===== config.mk =====
export PLATFORM = ihp-sg13g2
export DESIGN_NAME = decoder_scoreboard
export DESIGN_NICKNAME = d
export VERILOG_FILES = /design/src/rtl/decoder_pkg.sv /design/src/rtl/decoder_scoreboard_popcount.sv /design/src/rtl/decoder_scoreboard.sv
export SDC_FILE = /design/constraint.sdc
export NUM_CORES = 1
export LEC_CHECK = 0
export ABC_AREA = 0
export BUFFER_PORTS_ARGS = -buffer_cell sg13g2_buf_4
export CORE_MARGIN = 18
export CORE_UTILIZATION = 60
export DETAILED_ROUTE_END_ITERATION = 10
export PLACE_DENSITY = 0.92
export SYNTH_ARGS = -nofsm -noshare
export SYNTH_HDL_FRONTEND = slang
export SYNTH_SLANG_ARGS = --single-unit

===== constraint.sdc =====
create_clock -name clock -period 6.1 [get_ports clock]
set_input_delay 0.305 -clock clock [delete_from_list [all_inputs] [get_ports clock]]
set_output_delay 0.305 -clock clock [all_outputs]
set_load 0.02 [all_outputs]

===== src/rtl/decoder_pkg.sv =====
// decoder_pkg
//   Shared definitions for the register-address decoder and register file.
//   Provides the default address width, the one-hot width derivation and a
//   one-hot conversion helper.
//   onehot_of() works at the maximum supported width (MAX_ADDR_W); callers
//   zero-extend the address and truncate the result to their own NUM_REGS.
package decoder_pkg;

   localparam int unsigned ADDR_W_DEFAULT = 5;
   localparam int unsigned MAX_ADDR_W     = 8;
   localparam int unsigned MAX_REGS       = 1 << MAX_ADDR_W;

   function automatic int unsigned num_regs(input int unsigned addr_w);
      return 1 << addr_w;
   endfunction

   function automatic logic [MAX_REGS-1:0] onehot_of(input logic [MAX_ADDR_W-1:0] addr);
      logic [MAX_REGS-1:0] v;
      v = '0;
      v[addr] = 1'b1;
      return v;
   endfunction

endpackage


===== src/rtl/decoder_scoreboard_popcount.sv =====
// decoder_scoreboard_popcount
//   Combinational population count of a WIDTH-bit vector.
//   Ports:
//     bits   in   WIDTH                 vector to count
//     count  out  $clog2(WIDTH+1)       number of set bits
module decoder_scoreboard_popcount #(
   parameter int unsigned WIDTH = 32
) (
   input  logic [WIDTH-1:0]           bits,
   output logic [$clog2(WIDTH+1)-1:0] count
);

   localparam int unsigned CW = $clog2(WIDTH + 1);

   always_comb begin
      count = '0;
      for (int unsigned i = 0; i < WIDTH; i++) begin
         count = count + CW'(bits[i]);
      end
   end

endmodule


===== src/rtl/decoder_scoreboard.sv =====
// decoder_scoreboard
//   Decodes an ADDR_W-bit destination register address into a registered
//   one-hot write enable behind a valid/ready handshake, and keeps a busy-bit
//   scoreboard of pending writes that stalls write-after-write hazards.
//   Optional build macro: DECODER_SCOREBOARD_ZERO_REG_EN -- register 0 is
//   hardwired zero (decodes to an all-zero one-hot, is never marked busy).
//   Ports:
//     clock        in   1           rising-edge clock
//     reset        in   1           synchronous reset, active low
//     in_valid     in   1           decode request present
//     in_ready     out  1           request accepted this cycle
//     in_addr      in   ADDR_W      destination register address
//     in_set_busy  in   1           mark in_addr pending on accept
//     out_valid    out  1           out_onehot holds valid data
//     out_ready    in   1           downstream consumes the output
//     out_onehot   out  NUM_REGS    registered one-hot decode
//     wb_valid     in   1           writeback completes, clears busy
//     wb_addr      in   ADDR_W      writeback register address
//     rs_a_addr    in   ADDR_W      hazard query A
//     rs_b_addr    in   ADDR_W      hazard query B
//     rs_a_busy    out  1           busy[rs_a_addr]
//     rs_b_busy    out  1           busy[rs_b_addr]
//     busy         out  NUM_REGS    scoreboard vector
//     busy_count   out  ADDR_W+1    registered population count of busy
module decoder_scoreboard
   import decoder_pkg::*;
#(
   parameter  int unsigned ADDR_W   = ADDR_W_DEFAULT,
   localparam int unsigned NUM_REGS = num_regs(ADDR_W)
) (
   input  logic                clock,
   input  logic                reset,
   input  logic                in_valid,
   output logic                in_ready,
   input  logic [ADDR_W-1:0]   in_addr,
   input  logic                in_set_busy,
   output logic                out_valid,
   input  logic                out_ready,
   output logic [NUM_REGS-1:0] out_onehot,
   input  logic                wb_valid,
   input  logic [ADDR_W-1:0]   wb_addr,
   input  logic [ADDR_W-1:0]   rs_a_addr,
   input  logic [ADDR_W-1:0]   rs_b_addr,
   output logic                rs_a_busy,
   output logic                rs_b_busy,
   output logic [NUM_REGS-1:0] busy,
   output logic [ADDR_W:0]     busy_count
);

   logic                waw_stall;
   logic                accept;
   logic                addr_is_zero_reg;
   logic [NUM_REGS-1:0] decoded;
   logic [NUM_REGS-1:0] busy_next;
   logic [ADDR_W:0]     count_next;

`ifdef DECODER_SCOREBOARD_ZERO_REG_EN
   assign addr_is_zero_reg = (in_addr == '0);
`else
   assign addr_is_zero_reg = 1'b0;
`endif

   // A same-cycle writeback to the requested register releases the stall.
   assign waw_stall = in_set_busy && busy[in_addr] && !addr_is_zero_reg &&
                      !(wb_valid && (wb_addr == in_addr));
   assign in_ready  = (!out_valid || out_ready) && !waw_stall;
   assign accept    = in_valid && in_ready;

   assign decoded = addr_is_zero_reg ? '0
                                     : NUM_REGS'(onehot_of(MAX_ADDR_W'(in_addr)));

   // Clear first, then set, so a same-cycle set on the same index wins.
   always_comb begin
      busy_next = busy;
      if (wb_valid) begin
         busy_next[wb_addr] = 1'b0;
      end
      if (accept && in_set_busy && !addr_is_zero_reg) begin
         busy_next[in_addr] = 1'b1;
      end
   end

   decoder_scoreboard_popcount #(
      .WIDTH (NUM_REGS)
   ) u_popcount (
      .bits  (busy_next),
      .count (count_next)
   );

   always_ff @(posedge clock) begin
      if (!reset) begin
         out_valid  <= 1'b0;
         out_onehot <= '0;
         busy       <= '0;
         busy_count <= '0;
      end else begin
         busy       <= busy_next;
         busy_count <= count_next;
         if (accept) begin
            out_onehot <= decoded;
            out_valid  <= 1'b1;
         end else if (out_valid && out_ready) begin
            out_valid  <= 1'b0;
         end
      end
   end

   // Queries see the registered scoreboard only; no writeback bypass.
   assign rs_a_busy = busy[rs_a_addr];
   assign rs_b_busy = busy[rs_b_addr];

endmodule


==> run_results.csv, run 1 <==
group,metric,value,unit
placement,dp_hpwl,21800,um
grt,track_usage,12.4,%
critical_path,critPathRequiredTime,6.29,ns
run_status,violations,"max-fanout violations",
drt,wire_per_inst,29.4,um
final_layout,nets,963,
final_layout,multi_input_area,6720,um2
final_layout,drive_above_1_share,14.9,%
power,power_density,86.4,nW/um2
grt,grt_pass1_wl,41600,um
timing,fanout_violations,1,
timing,finalHoldViolCount,0,
timing,fmax,253,MHz
drt,drt-total-wl,27800,um
clock_network,clkTransAtPathRegs,0.04,ns
timing,finalClockSkew,0.00473,ns
floorplanning,ios,100,
critical_path,critPathMaxFanout,8,
critical_path,crit_path_cell_trace,"buf_4 > buf_1 > buf_1 > mux2_1 > nand3_1 > nand4_1 > o21ai_1 > buf_1 > a21o_1 > buf_1 > a22oi_1 > xnor2_1 > xor2_1 > xnor2_1 > xnor2_1 > mux2_1 > nor4_2 > or2_1 > a21oi_2 > a21oi_1 > o21ai_1 > a221oi_1",
clock_network,cts-resized-gates,0,
timing,rsz0062_at_grt,"false",
grt,grt_max_degree,17,
synth,syn_area,11100,um2
drt,detail-route-antenna-nets,0,
floorplanning,dieArea,29700,um2
power,p_comb_share,12.6,%
hold_path,hp-class,"in2reg",
power,p_seq_share,57.2,%
power,p_leak,392,nW
critical_path,path_class,"in2reg",
drt,wl_metal3,12300,um
final_layout,regArea,3480,um2
clock_network,numCtsBuffers,17,
timing,setup_tns,0,ns
critical_path,endpoint_kind,"register",
floorplanning,floorplan.initialDensity,61.9,%
synth,avgSynthCellArea,14.3,um2
clock_network,cts_buffer_depth,2,
floorplanning,row_count,35,
timing,holdWs,0.155,ns
drt,wl_metal4,2860,um
timing,fin_crit,3.95,ns
floorplanning,die_w,172,um
power,clkPwrFrac,30.2,%
timing,finalSetupViolCount,0,
timing,slew_viol_final,0,
run_status,outcome,"finished, violations left",
timing,worst_slew_margin_rel,83.1,%
final_layout,num-fill-cells,859,
power,p_switching,0.223,mW
critical_path,start_kind,"input pin",
clock_network,clock_sinks,71,
drt,drt_first_pass_iters,5,
placement,place_area,12500,um2
placement,portBuffers,99,
clock_network,clk-insertion-delay-late,0.33,ns
synth,synth_cell_types,42,
grt,globalRouteOverflowTotal,0,
synth,synthesis.instances,781,
clock_network,cts-root-buf,"buf_4",
critical_path,worstPathArrival,4.15,ns
drt,metal2Wirelength,12500,um
synth,ys_warn_count,1,
placement,place_congestion,0.567,
run,drv_cap,0,
power,p_int,0.899,mW
grt,antenna_found_initial,0,
clock_network,cts_tree,"built",
synth,synth_seq_area_share,31.2,%
drt,drtIter0Drc,557,
timing,finalCritPeriodShare,64.8,%
timing,worstMarginPinSlew,0.425,ns
floorplanning,core,18000,um2
clock_network,cts_hold_buf,0,
drt,drc,0,
grt,grt_pass1_vias,6115,
final_layout,fin_area,13000,um2
critical_path,critical_path.most_common_cell,"buf_1",
power,switching_share,19.9,%
final_layout,areaGrowthSynthToFinish,16.6,%
final_layout,n_antenna_cell,0,
power,ir_drop,3390,uV
clock_network,htreeDepth,4,
floorplanning,n_tap_cell,0,
drt,num_vias,6401,
critical_path,slowest_delay,0.32,ns
drt,vias_per_cell,6.78,
critical_path,cp_slowest_cell,"xnor2_1",
floorplanning,dieHeight,172,um
synth,synth-seq-cells,71,
clock_network,cts_setup_buffers,0,
[power by group through the flow]
stage | sequential [mW] | clock (mW) | combinational (mW)
detailed placement | 0.648 | 0 | 0.137
CTS | 0.641 | 0.343 | 0.138
global placement | 0.647 | 0 | 0.134
global route | 0.641 | 0.365 | 0.151
finish | 0.641 | 0.339 | 0.141
floorplan | 0.649 | 0 | 0.106
[metrics by stage]
step / power [mW] / worst slack, ns / utilization (%) / instances
global route: 1.16 / 1.92 / 72.2 / 944
floorplan: 0.755 / 2.85 / - / 851
global placement: 0.781 / 2.11 / 69.8 / 918
finish: 1.12 / 2.15 / 72.2 / 944
detailed placement: 0.784 / 1.96 / 69.8 / 918
CTS: 1.12 / 2.28 / 72.2 / 944
[kinds of logic (layout without fill, tap and decap cells)]
| family | count (synthesis) | count (layout) | synth area share (%) |
|---|---|---|---|
| and+or+nand+nor | 344 | 344 | 27.4 |
| xor gates and xnor gates | 47 | 47 | 6.13 |
| AOI/OAI and AO/OA | 187 | 187 | 16.8 |
| DFF | 71 | 71 | 31.2 |
| buffers and inverters | 91 | 184 | 8.36 |
| other | 1 | 71 | 0.0652 |
| muxes | 40 | 40 | 9.99 |
[metal layers]
metal	track usage [%]	share of wire, %	vias up
Metal5	0.182	0.59	-
Metal4	1.44	10	13
Metal3	19.2	44	430
Metal2	30.2	45	2927
Metal1	-	-	3031
[Yosys cell counts, drive strengths merged]
library cell  count  share of area (%)
nand4             6               0.59
nand2b           16                1.3
nand3            40                3.3
mux4             19                6.5
a21o             14                1.6
nor2b            20                1.7
and4              3               0.39
or4               3               0.39
tiehi             1              0.065
xnor2            29                3.8
or2              15                1.2
a21oi            73                6.2
buf              72                7.4
a221oi           11                1.4
a22oi            16                1.6
inv              19               0.93
or3               1               0.11
and3              8               0.91
xor2             18                2.3
nand2            66                4.3
nor3             28                2.5
and2             33                2.7
o21ai            73                5.9
nor4              6               0.78
mux2             21                3.5
dfrbpq           71                 31
nand3b           13                1.5
nor2             86                5.7
[cell usage in the layout, fill, tap and decap left out, types with 29 or more instances in the layout]
cell type / instances
a21oi_1: 67
and2_1: 32
buf_1: 40
buf_4: 100
dfrbpq_1: 71
nand2_1: 66
nand3_1: 40
nor2_1: 83
o21ai_1: 73
tiehi: 71
xnor2_1: 29
[final timing paths]
| path | from | to | slack (ns) | cells after the start |
|---|---|---|---|---|
| setup reg to reg | busy[24] | busy_count[4] | 2.46 | 19 |
| setup / recovery | in_addr[1] | busy_count[4] | 2.15 | 22 |
| hold reg to reg | out_onehot[25] | out_onehot[25] | 0.30 | 2 |
| hold / removal | reset | busy_count[0] | 0.15 | 2 |
[registers in the layout, summed over array words and instances (netlist names)]
register and cells:
out_onehot 32, out_valid 1, busy 32, busy_count 6
[area by class of cell]
class / instances / share of cell area (%)
clock buffers: 17 / 3.02
multi-input cells: 618 / 51.7
repair buffers: 139 / 13.3
clock inverters: 9 / 0.377
inverters: 19 / 0.797
tie cells: 71 / 3.97
flip-flops and latches: 71 / 26.8
[critical path, delay by kind of cell]
kind	cells	cell delay, ns
simple gates	4	0.54
compound gates	7	0.93
xor+xnor	4	0.98
buf+inv	5	0.92
mux	2	0.46
(Power assumes the default switching activity.)
==> inputs of run 2 (changes only) <==
- ABC_AREA: 0 -> 1
- CORE_UTILIZATION: 60 -> 59
- PLACE_DENSITY: 0.92 -> 0.91
- clock period: 6.1 -> 4 ns (I/O delays scaled with it)
==> run 2 against run 1 <==
Against the previous run:
- the flow still finishes with violations (max-fanout violations)
- synthesized area down 8.4%
- sequential share of layout area is 0.82 points higher
- setup slack got worse by 1.9 ns
- cell area fell by 3.0%
- via count up 1.3%
- sequential power grew 56%
- register-to-register slack worse by 2.3 ns
- critical endpoint unchanged
==> run_results.csv, run 2 <==
group,metric,value,unit
drt,vias_per_cell,6.10,
synth,synth_area_leader_cell,"dfrbpq_1",
critical_path,worstPathArrival,4.01,ns
grt,grt_max_degree,17,
power,p_comb_share,12.9,%
critical_path,critPathRequiredTime,4.21,ns
final_layout,finalNonFillerCells,1062,
critical_path,cp-endpoint,"busy_count[4]",
synth,synth-seq-cells,71,
clock_network,cts-root-buf,"buf_4",
timing,slew_viol_final,0,
critical_path,crit_start,"busy[30]",
timing,fin_ws,0.201,ns
drt,drtIter0Drc,544,
synth,synth_common_cells,"117 x inv_1, 103 x nor2_1, 99 x nand2_1, 90 x a21oi_1, 74 x nand3_1",
clock_network,htreeDepth,4,
floorplanning,die_w,167,um
floorplanning,row_count,34,
timing,finalCritPeriodShare,95.0,%
placement,dp_slack,0.0605,ns
placement,portBuffers,99,
final_layout,final_util,74.8,%
power,power_density,138,nW/um2
clock_network,clk-insertion-delay-late,0.33,ns
synth,yosysTopAreaCellShare,34.1,%
clock_network,clkTransAtPathRegs,0.03,ns
drt,num_vias,6483,
floorplanning,dieArea,28000,um2
timing,setup_tns,0,ns
floorplanning,dieHeight,167,um
synth,yosys.cell_count.top_type,"inv_1",
critical_path,timing.rr.start,"busy[30]",
critical_path,critPathMaxFanout,6,
drt,drt_first_pass_iters,5,
floorplanning,n_tap_cell,0,
placement,placedCellCount,1020,
final_layout,n_antenna_cell,0,
placement,place_congestion,0.561,
critical_path,rrSetupSlack,0.20,ns
run_status,violations,"max-fanout violations",
drt,detail-route-antenna-nets,0,
synth,synth_cell_types,33,
drt,drc,0,
timing,finalClockSkew,0.00541,ns
timing,finalSetupViolCount,0,
placement,dp_hpwl,21100,um
critical_path,start_kind,"register",
critical_path,endpoint_kind,"register",
final_layout,largest_registers,"busy x32, out_onehot x32, busy_count x6",
timing,finalHoldViolCount,0,
grt,track_usage,12.4,%
hold_path,hp-class,"in2reg",
power,switching_share,20.7,%
grt,globalRouteOverflowTotal,0,
final_layout,final_common_cell,"inv_1",
synth,syn_area,10200,um2
run_status,outcome,"finished, violations left",
timing,fanout_violations,1,
synth,ys_warn_count,1,
final_layout,fin_area,12600,um2
clock_network,clock_sinks,71,
final_layout,drive_above_1_share,16.9,%
critical_path,slowest_delay,0.23,ns
timing,fmax,263,MHz
clock_network,cts_hold_buf,0,
final_layout,areaGrowthSynthToFinish,23.5,%
power,p_seq_share,57.5,%
critical_path,cp_slowest_cell,"dfrbpq_1",
power,p_leak,343,nW
synth,synth_seq_area_share,34.1,%
grt,grt_pass1_vias,5856,
clock_network,numCtsBuffers,17,
power,p_total,1.74,mW
critical_path,rr_endpoint,"busy_count[4]",
final_layout,layout_common_cells,"124 x inv_1, 102 x nor2_1, 101 x buf_4",
placement,place_area,12000,um2
floorplanning,ios,100,
timing,holdWs,0.0527,ns
timing,worst_slew_margin_rel,83.7,%
run,drv_cap,0,
critical_path,path_class,"reg2reg",
grt,grt_pass1_wl,39500,um
synth,synthesis.instances,843,
synth,avgSynthCellArea,12.1,um2
drt,wire_per_inst,24.8,um
final_layout,nets,1081,
power,p_switching,0.361,mW
clock_network,cts_tree,"built",
power,clkPwrFrac,29.6,%
power,ir_drop,2200,uV
clock_network,cts_buffer_depth,2,
floorplanning,floorplan.initialDensity,60.6,%
synth,synth_area_leaders,"dfrbpq_1 34%, a21oi_1 8.0%, nor2_1 7.3%, nand2_1 7.0%, nand3_1 6.6%",
timing,fin_crit,3.80,ns
power,p_int,1.38,mW
grt,antenna_found_initial,0,
synth,ys.flop_type,"dfrbpq_1",
timing,worstMarginPinSlew,0.408,ns
drt,drt-total-wl,26300,um
floorplanning,core,16800,um2
critical_path,r2r_cells,40,
-- run 2: final cells by class --
| cell class | count | area (um2) |
|---|---|---|
| Timing Repair Buffer | 161 | 1900 |
| Clock inverter | 9 | 49.0 |
| Inverter | 124 | 713 |
| Tie cell | 71 | 515 |
| Sequential cell | 71 | 3480 |
| Clock buffer | 17 | 392 |
| Fill cell | 797 | 4240 |
| Multi-Input combinational cell | 609 | 5550 |
-- run 2: power groups by stage --
stage          sequential [mW]  combinational [mW]  clock [mW]
2_1_floorplan             1.02               0.130           0
4_1_cts                   1.00               0.218       0.517
3_3_place_gp              1.01               0.211           0
3_5_place_dp              1.01               0.216           0
6_report                  1.00               0.226       0.515
5_1_grt                   1.00               0.246       0.551
-- run 2: cells by family after synthesis --
family                 synth area share, %
XOR/XNOR                              4.84
AND/OR/NAND/NOR                       31.0
other                               0.0712
flip-flops                            34.1
AO/OA/AOI/OAI                         18.4
buffers and inverters                 11.5
-- run 2: timing repair --
action	CTS	global route
resized for setup	0	7
endpoints found under the setup margin	0	4
setup buffers	0	16
-- run 2: layer usage --
layer / global-route usage (%) / wire (um) / vias up
Metal1: - / - / 3160
Metal2: 33.3 / 13300 / 2869
Metal3: 17.8 / 10300 / 431
Metal4: 0.212 / 2450 / 23
Metal5: 0.213 / 237 / -
-- run 2: worst max-delay path: cells and delay by family, from the launching register on --
kind | cells | cell delay (ns)
AND/OR/NAND/NOR | 29 | 2.12
XOR/XNOR | 4 | 0.61
flip-flops | 1 | 0.23
buffers and inverters | 5 | 0.51
AO/OA/AOI/OAI | 2 | 0.22
-- run 2: how the worst min path moves through the flow --
| stage | start | to | cells after the start |
|---|---|---|---|
| floorplan | out_onehot[29] | out_onehot[29] | 2 |
| global placement | out_onehot[4] | out_onehot[4] | 2 |
| detailed placement | out_onehot[8] | out_onehot[8] | 2 |
| CTS | reset | busy_count[1] | 3 |
| global route | reset | busy_count[1] | 3 |
| finish | reset | busy_count[1] | 3 |
==> inputs of run 3 (changes only) <==
- PLACE_DENSITY: 0.91 -> 0.8
- SLEW_MARGIN: not set -> 20
==> run 3 against run 2 <==
Against the previous run:
- the run still ends with max-fanout violations unresolved
- combinational power up 6%
- highest routed layer unchanged
- total power up 1.2%
- setup slack worse by 0.034 ns
- flip-flop and latch count unchanged
- sequential share of layout area down 0.84 points
- die area unchanged
- clock power up 1%
==> run_results.csv, run 3 (synthesis results as in run 2) <==
group,metric,value,unit
run_status,outcome,"finished, violations left",
run_status,violations,"max-fanout violations",
critical_path,crit_start,"busy[19]",
power,power_density,134,nW/um2
critical_path,crit_family,"buffers and inverters",
critical_path,endpoint_kind,"register",
power,ir_drop,2880,uV
grt,track_usage,13.2,%
drt,wl_metal3,11800,um
critical_path,path_depth,42,
placement,placedCellCount,1022,
drt,num_vias,6810,
final_layout,nets,1143,
hold_path,hp-class,"in2reg",
power,p_int,1.39,mW
grt,globalRouteOverflowTotal,0,
timing,fin_crit,3.83,ns
critical_path,start_kind,"register",
final_layout,largest_registers,"busy x32, out_onehot x32, busy_count x6",
final_layout,drive_above_1_share,19.6,%
grt,grt_pass1_wl,42200,um
timing,finalClockSkew,0.00647,ns
critical_path,timing.rr.start,"busy[19]",
clock_network,clk-insertion-delay-late,0.33,ns
critical_path,rrSetupSlack,0.17,ns
floorplanning,n_tap_cell,0,
placement,dp_hpwl,22600,um
drt,detail-route-antenna-nets,0,
final_layout,layout_common_cells,"119 x inv_1, 116 x buf_1, 103 x buf_4",
clock_network,cts-root-buf,"buf_4",
power,clkPwrFrac,29.6,%
timing,finalCritPeriodShare,95.8,%
clock_network,clock_sinks,71,
run,drv_cap,0,
drt,drtIter0Drc,720,
clock_network,cts_buffer_depth,2,
timing,fanout_violations,1,
final_layout,n_antenna_cell,0,
drt,drt_first_pass_iters,5,
placement,place_congestion,0.557,
drt,wire_per_inst,26.0,um
power,p_leak,313,nW
critical_path,critical_path.most_common_cell,"buf_1",
grt,antenna_found_initial,0,
critical_path,critPathRequiredTime,4.21,ns
timing,fmax,261,MHz
final_layout,areaGrowthSynthToFinish,28.9,%
drt,vias_per_cell,6.06,
power,p_total,1.76,mW
drt,drt-total-wl,29200,um
critical_path,rr_endpoint,"busy_count[4]",
grt,grt_pass1_vias,6078,
critical_path,r2r_cells,42,
floorplanning,core,16800,um2
timing,worst_slew_margin_rel,82.5,%
floorplanning,ios,100,
power,switching_share,21.3,%
floorplanning,die_w,167,um
final_layout,finalNonFillerCells,1124,
placement,portBuffers,99,
critical_path,critPathMaxFanout,5,
power,p_switching,0.376,mW
floorplanning,row_count,34,
power,p_comb_share,13.6,%
drt,metal2Wirelength,14000,um
floorplanning,floorplan.initialDensity,60.6,%
floorplanning,dieHeight,167,um
final_layout,final_common_cell,"inv_1",
clock_network,htreeDepth,4,
clock_network,clkTransAtPathRegs,0.04,ns
floorplanning,dieArea,28000,um2
clock_network,numCtsBuffers,17,
critical_path,path_class,"reg2reg",
critical_path,cp_slowest_cell,"dfrbpq_2",
timing,worstMarginPinSlew,0.438,ns
clock_network,cts_hold_buf,0,
grt,grt_max_degree,17,
drt,drc,0,
critical_path,slowest_delay,0.23,ns
timing,slew_viol_final,0,
drt,wl_metal4,3260,um
timing,finalHoldViolCount,0,
critical_path,cp-endpoint,"busy_count[4]",
critical_path,crit_buf_inv,26,
clock_network,cts_tree,"built",
timing,finalSetupViolCount,0,
critical_path,worstPathArrival,4.04,ns
power,p_seq_share,56.9,%
run 3: changes by cell type in the layout (fill, tap and decap cells not counted), sizes merged:
cell  delta
buf     +62
run 3: power by group through the flow:
stage                     registers [mW]  logic (mW)  clock network (mW)
after floorplan                     1.02       0.130                   0
after CTS                           1.00       0.221               0.522
final                               1.00       0.240               0.522
after global placement              1.01       0.210                   0
after detailed placement            1.01       0.220                   0
after global routing                1.00       0.261               0.554
run 3: worst min path at each step:
stage	startpoint	to	slack, ns	cells after the start
floorplan	out_onehot[29]	out_onehot[29]	0.33	2
global placement	out_onehot[24]	out_onehot[24]	0.28	2
detailed placement	out_onehot[4]	out_onehot[4]	0.29	2
CTS	reset	busy_count[3]	0.03	3
global route	reset	busy_count[1]	0.02	3
finish	reset	busy_count[1]	0.05	3
run 3: area by class of cell:
type / count / area (um2)
Sequential cell: 71 / 3520
Clock inverter: 9 / 49.0
Tie cell: 71 / 515
Multi-Input combinational cell: 609 / 5580
Clock buffer: 17 / 392
Timing Repair Buffer: 223 / 2370
Fill cell: 785 / 3690
Inverter: 124 / 722
run 3: timing repair:
item / in CTS / in global routing
setup buffers: 0 / 76
endpoints found under the setup margin: 0 / 6
resized for setup: 0 / 46
run 3: worst min-delay path, delay by kind of cell:
kind / cells / cell delay (ns)
AO/OA/AOI/OAI: 1 / 0.03
buffers and inverters: 1 / 0.07
AND/OR/NAND/NOR: 1 / 0.04
run 3: layer usage:
layer,up-vias,track usage (%),share of wire [%]
Metal1,3279,-,-
Metal2,3003,33.8,48
Metal3,514,19.5,40
Metal4,14,1.61,11
Metal5,-,0.0376,0.52
run 3: through the flow:
step	TNS (ns)	hold slack [ns]	utilization (%)	instance area, um2	worst slack [ns]
after global routing	-0.216	0.0225	78.1	13100	-0.0984
after CTS	0	0.0316	74.0	12500	0.183
final	0	0.0462	78.1	13100	0.167
after detailed placement	-0.000286	0.286	71.4	12000	-0.000286
after global placement	0	0.282	71.4	12000	0.259
after floorplan	0	0.325	-	10700	0.755
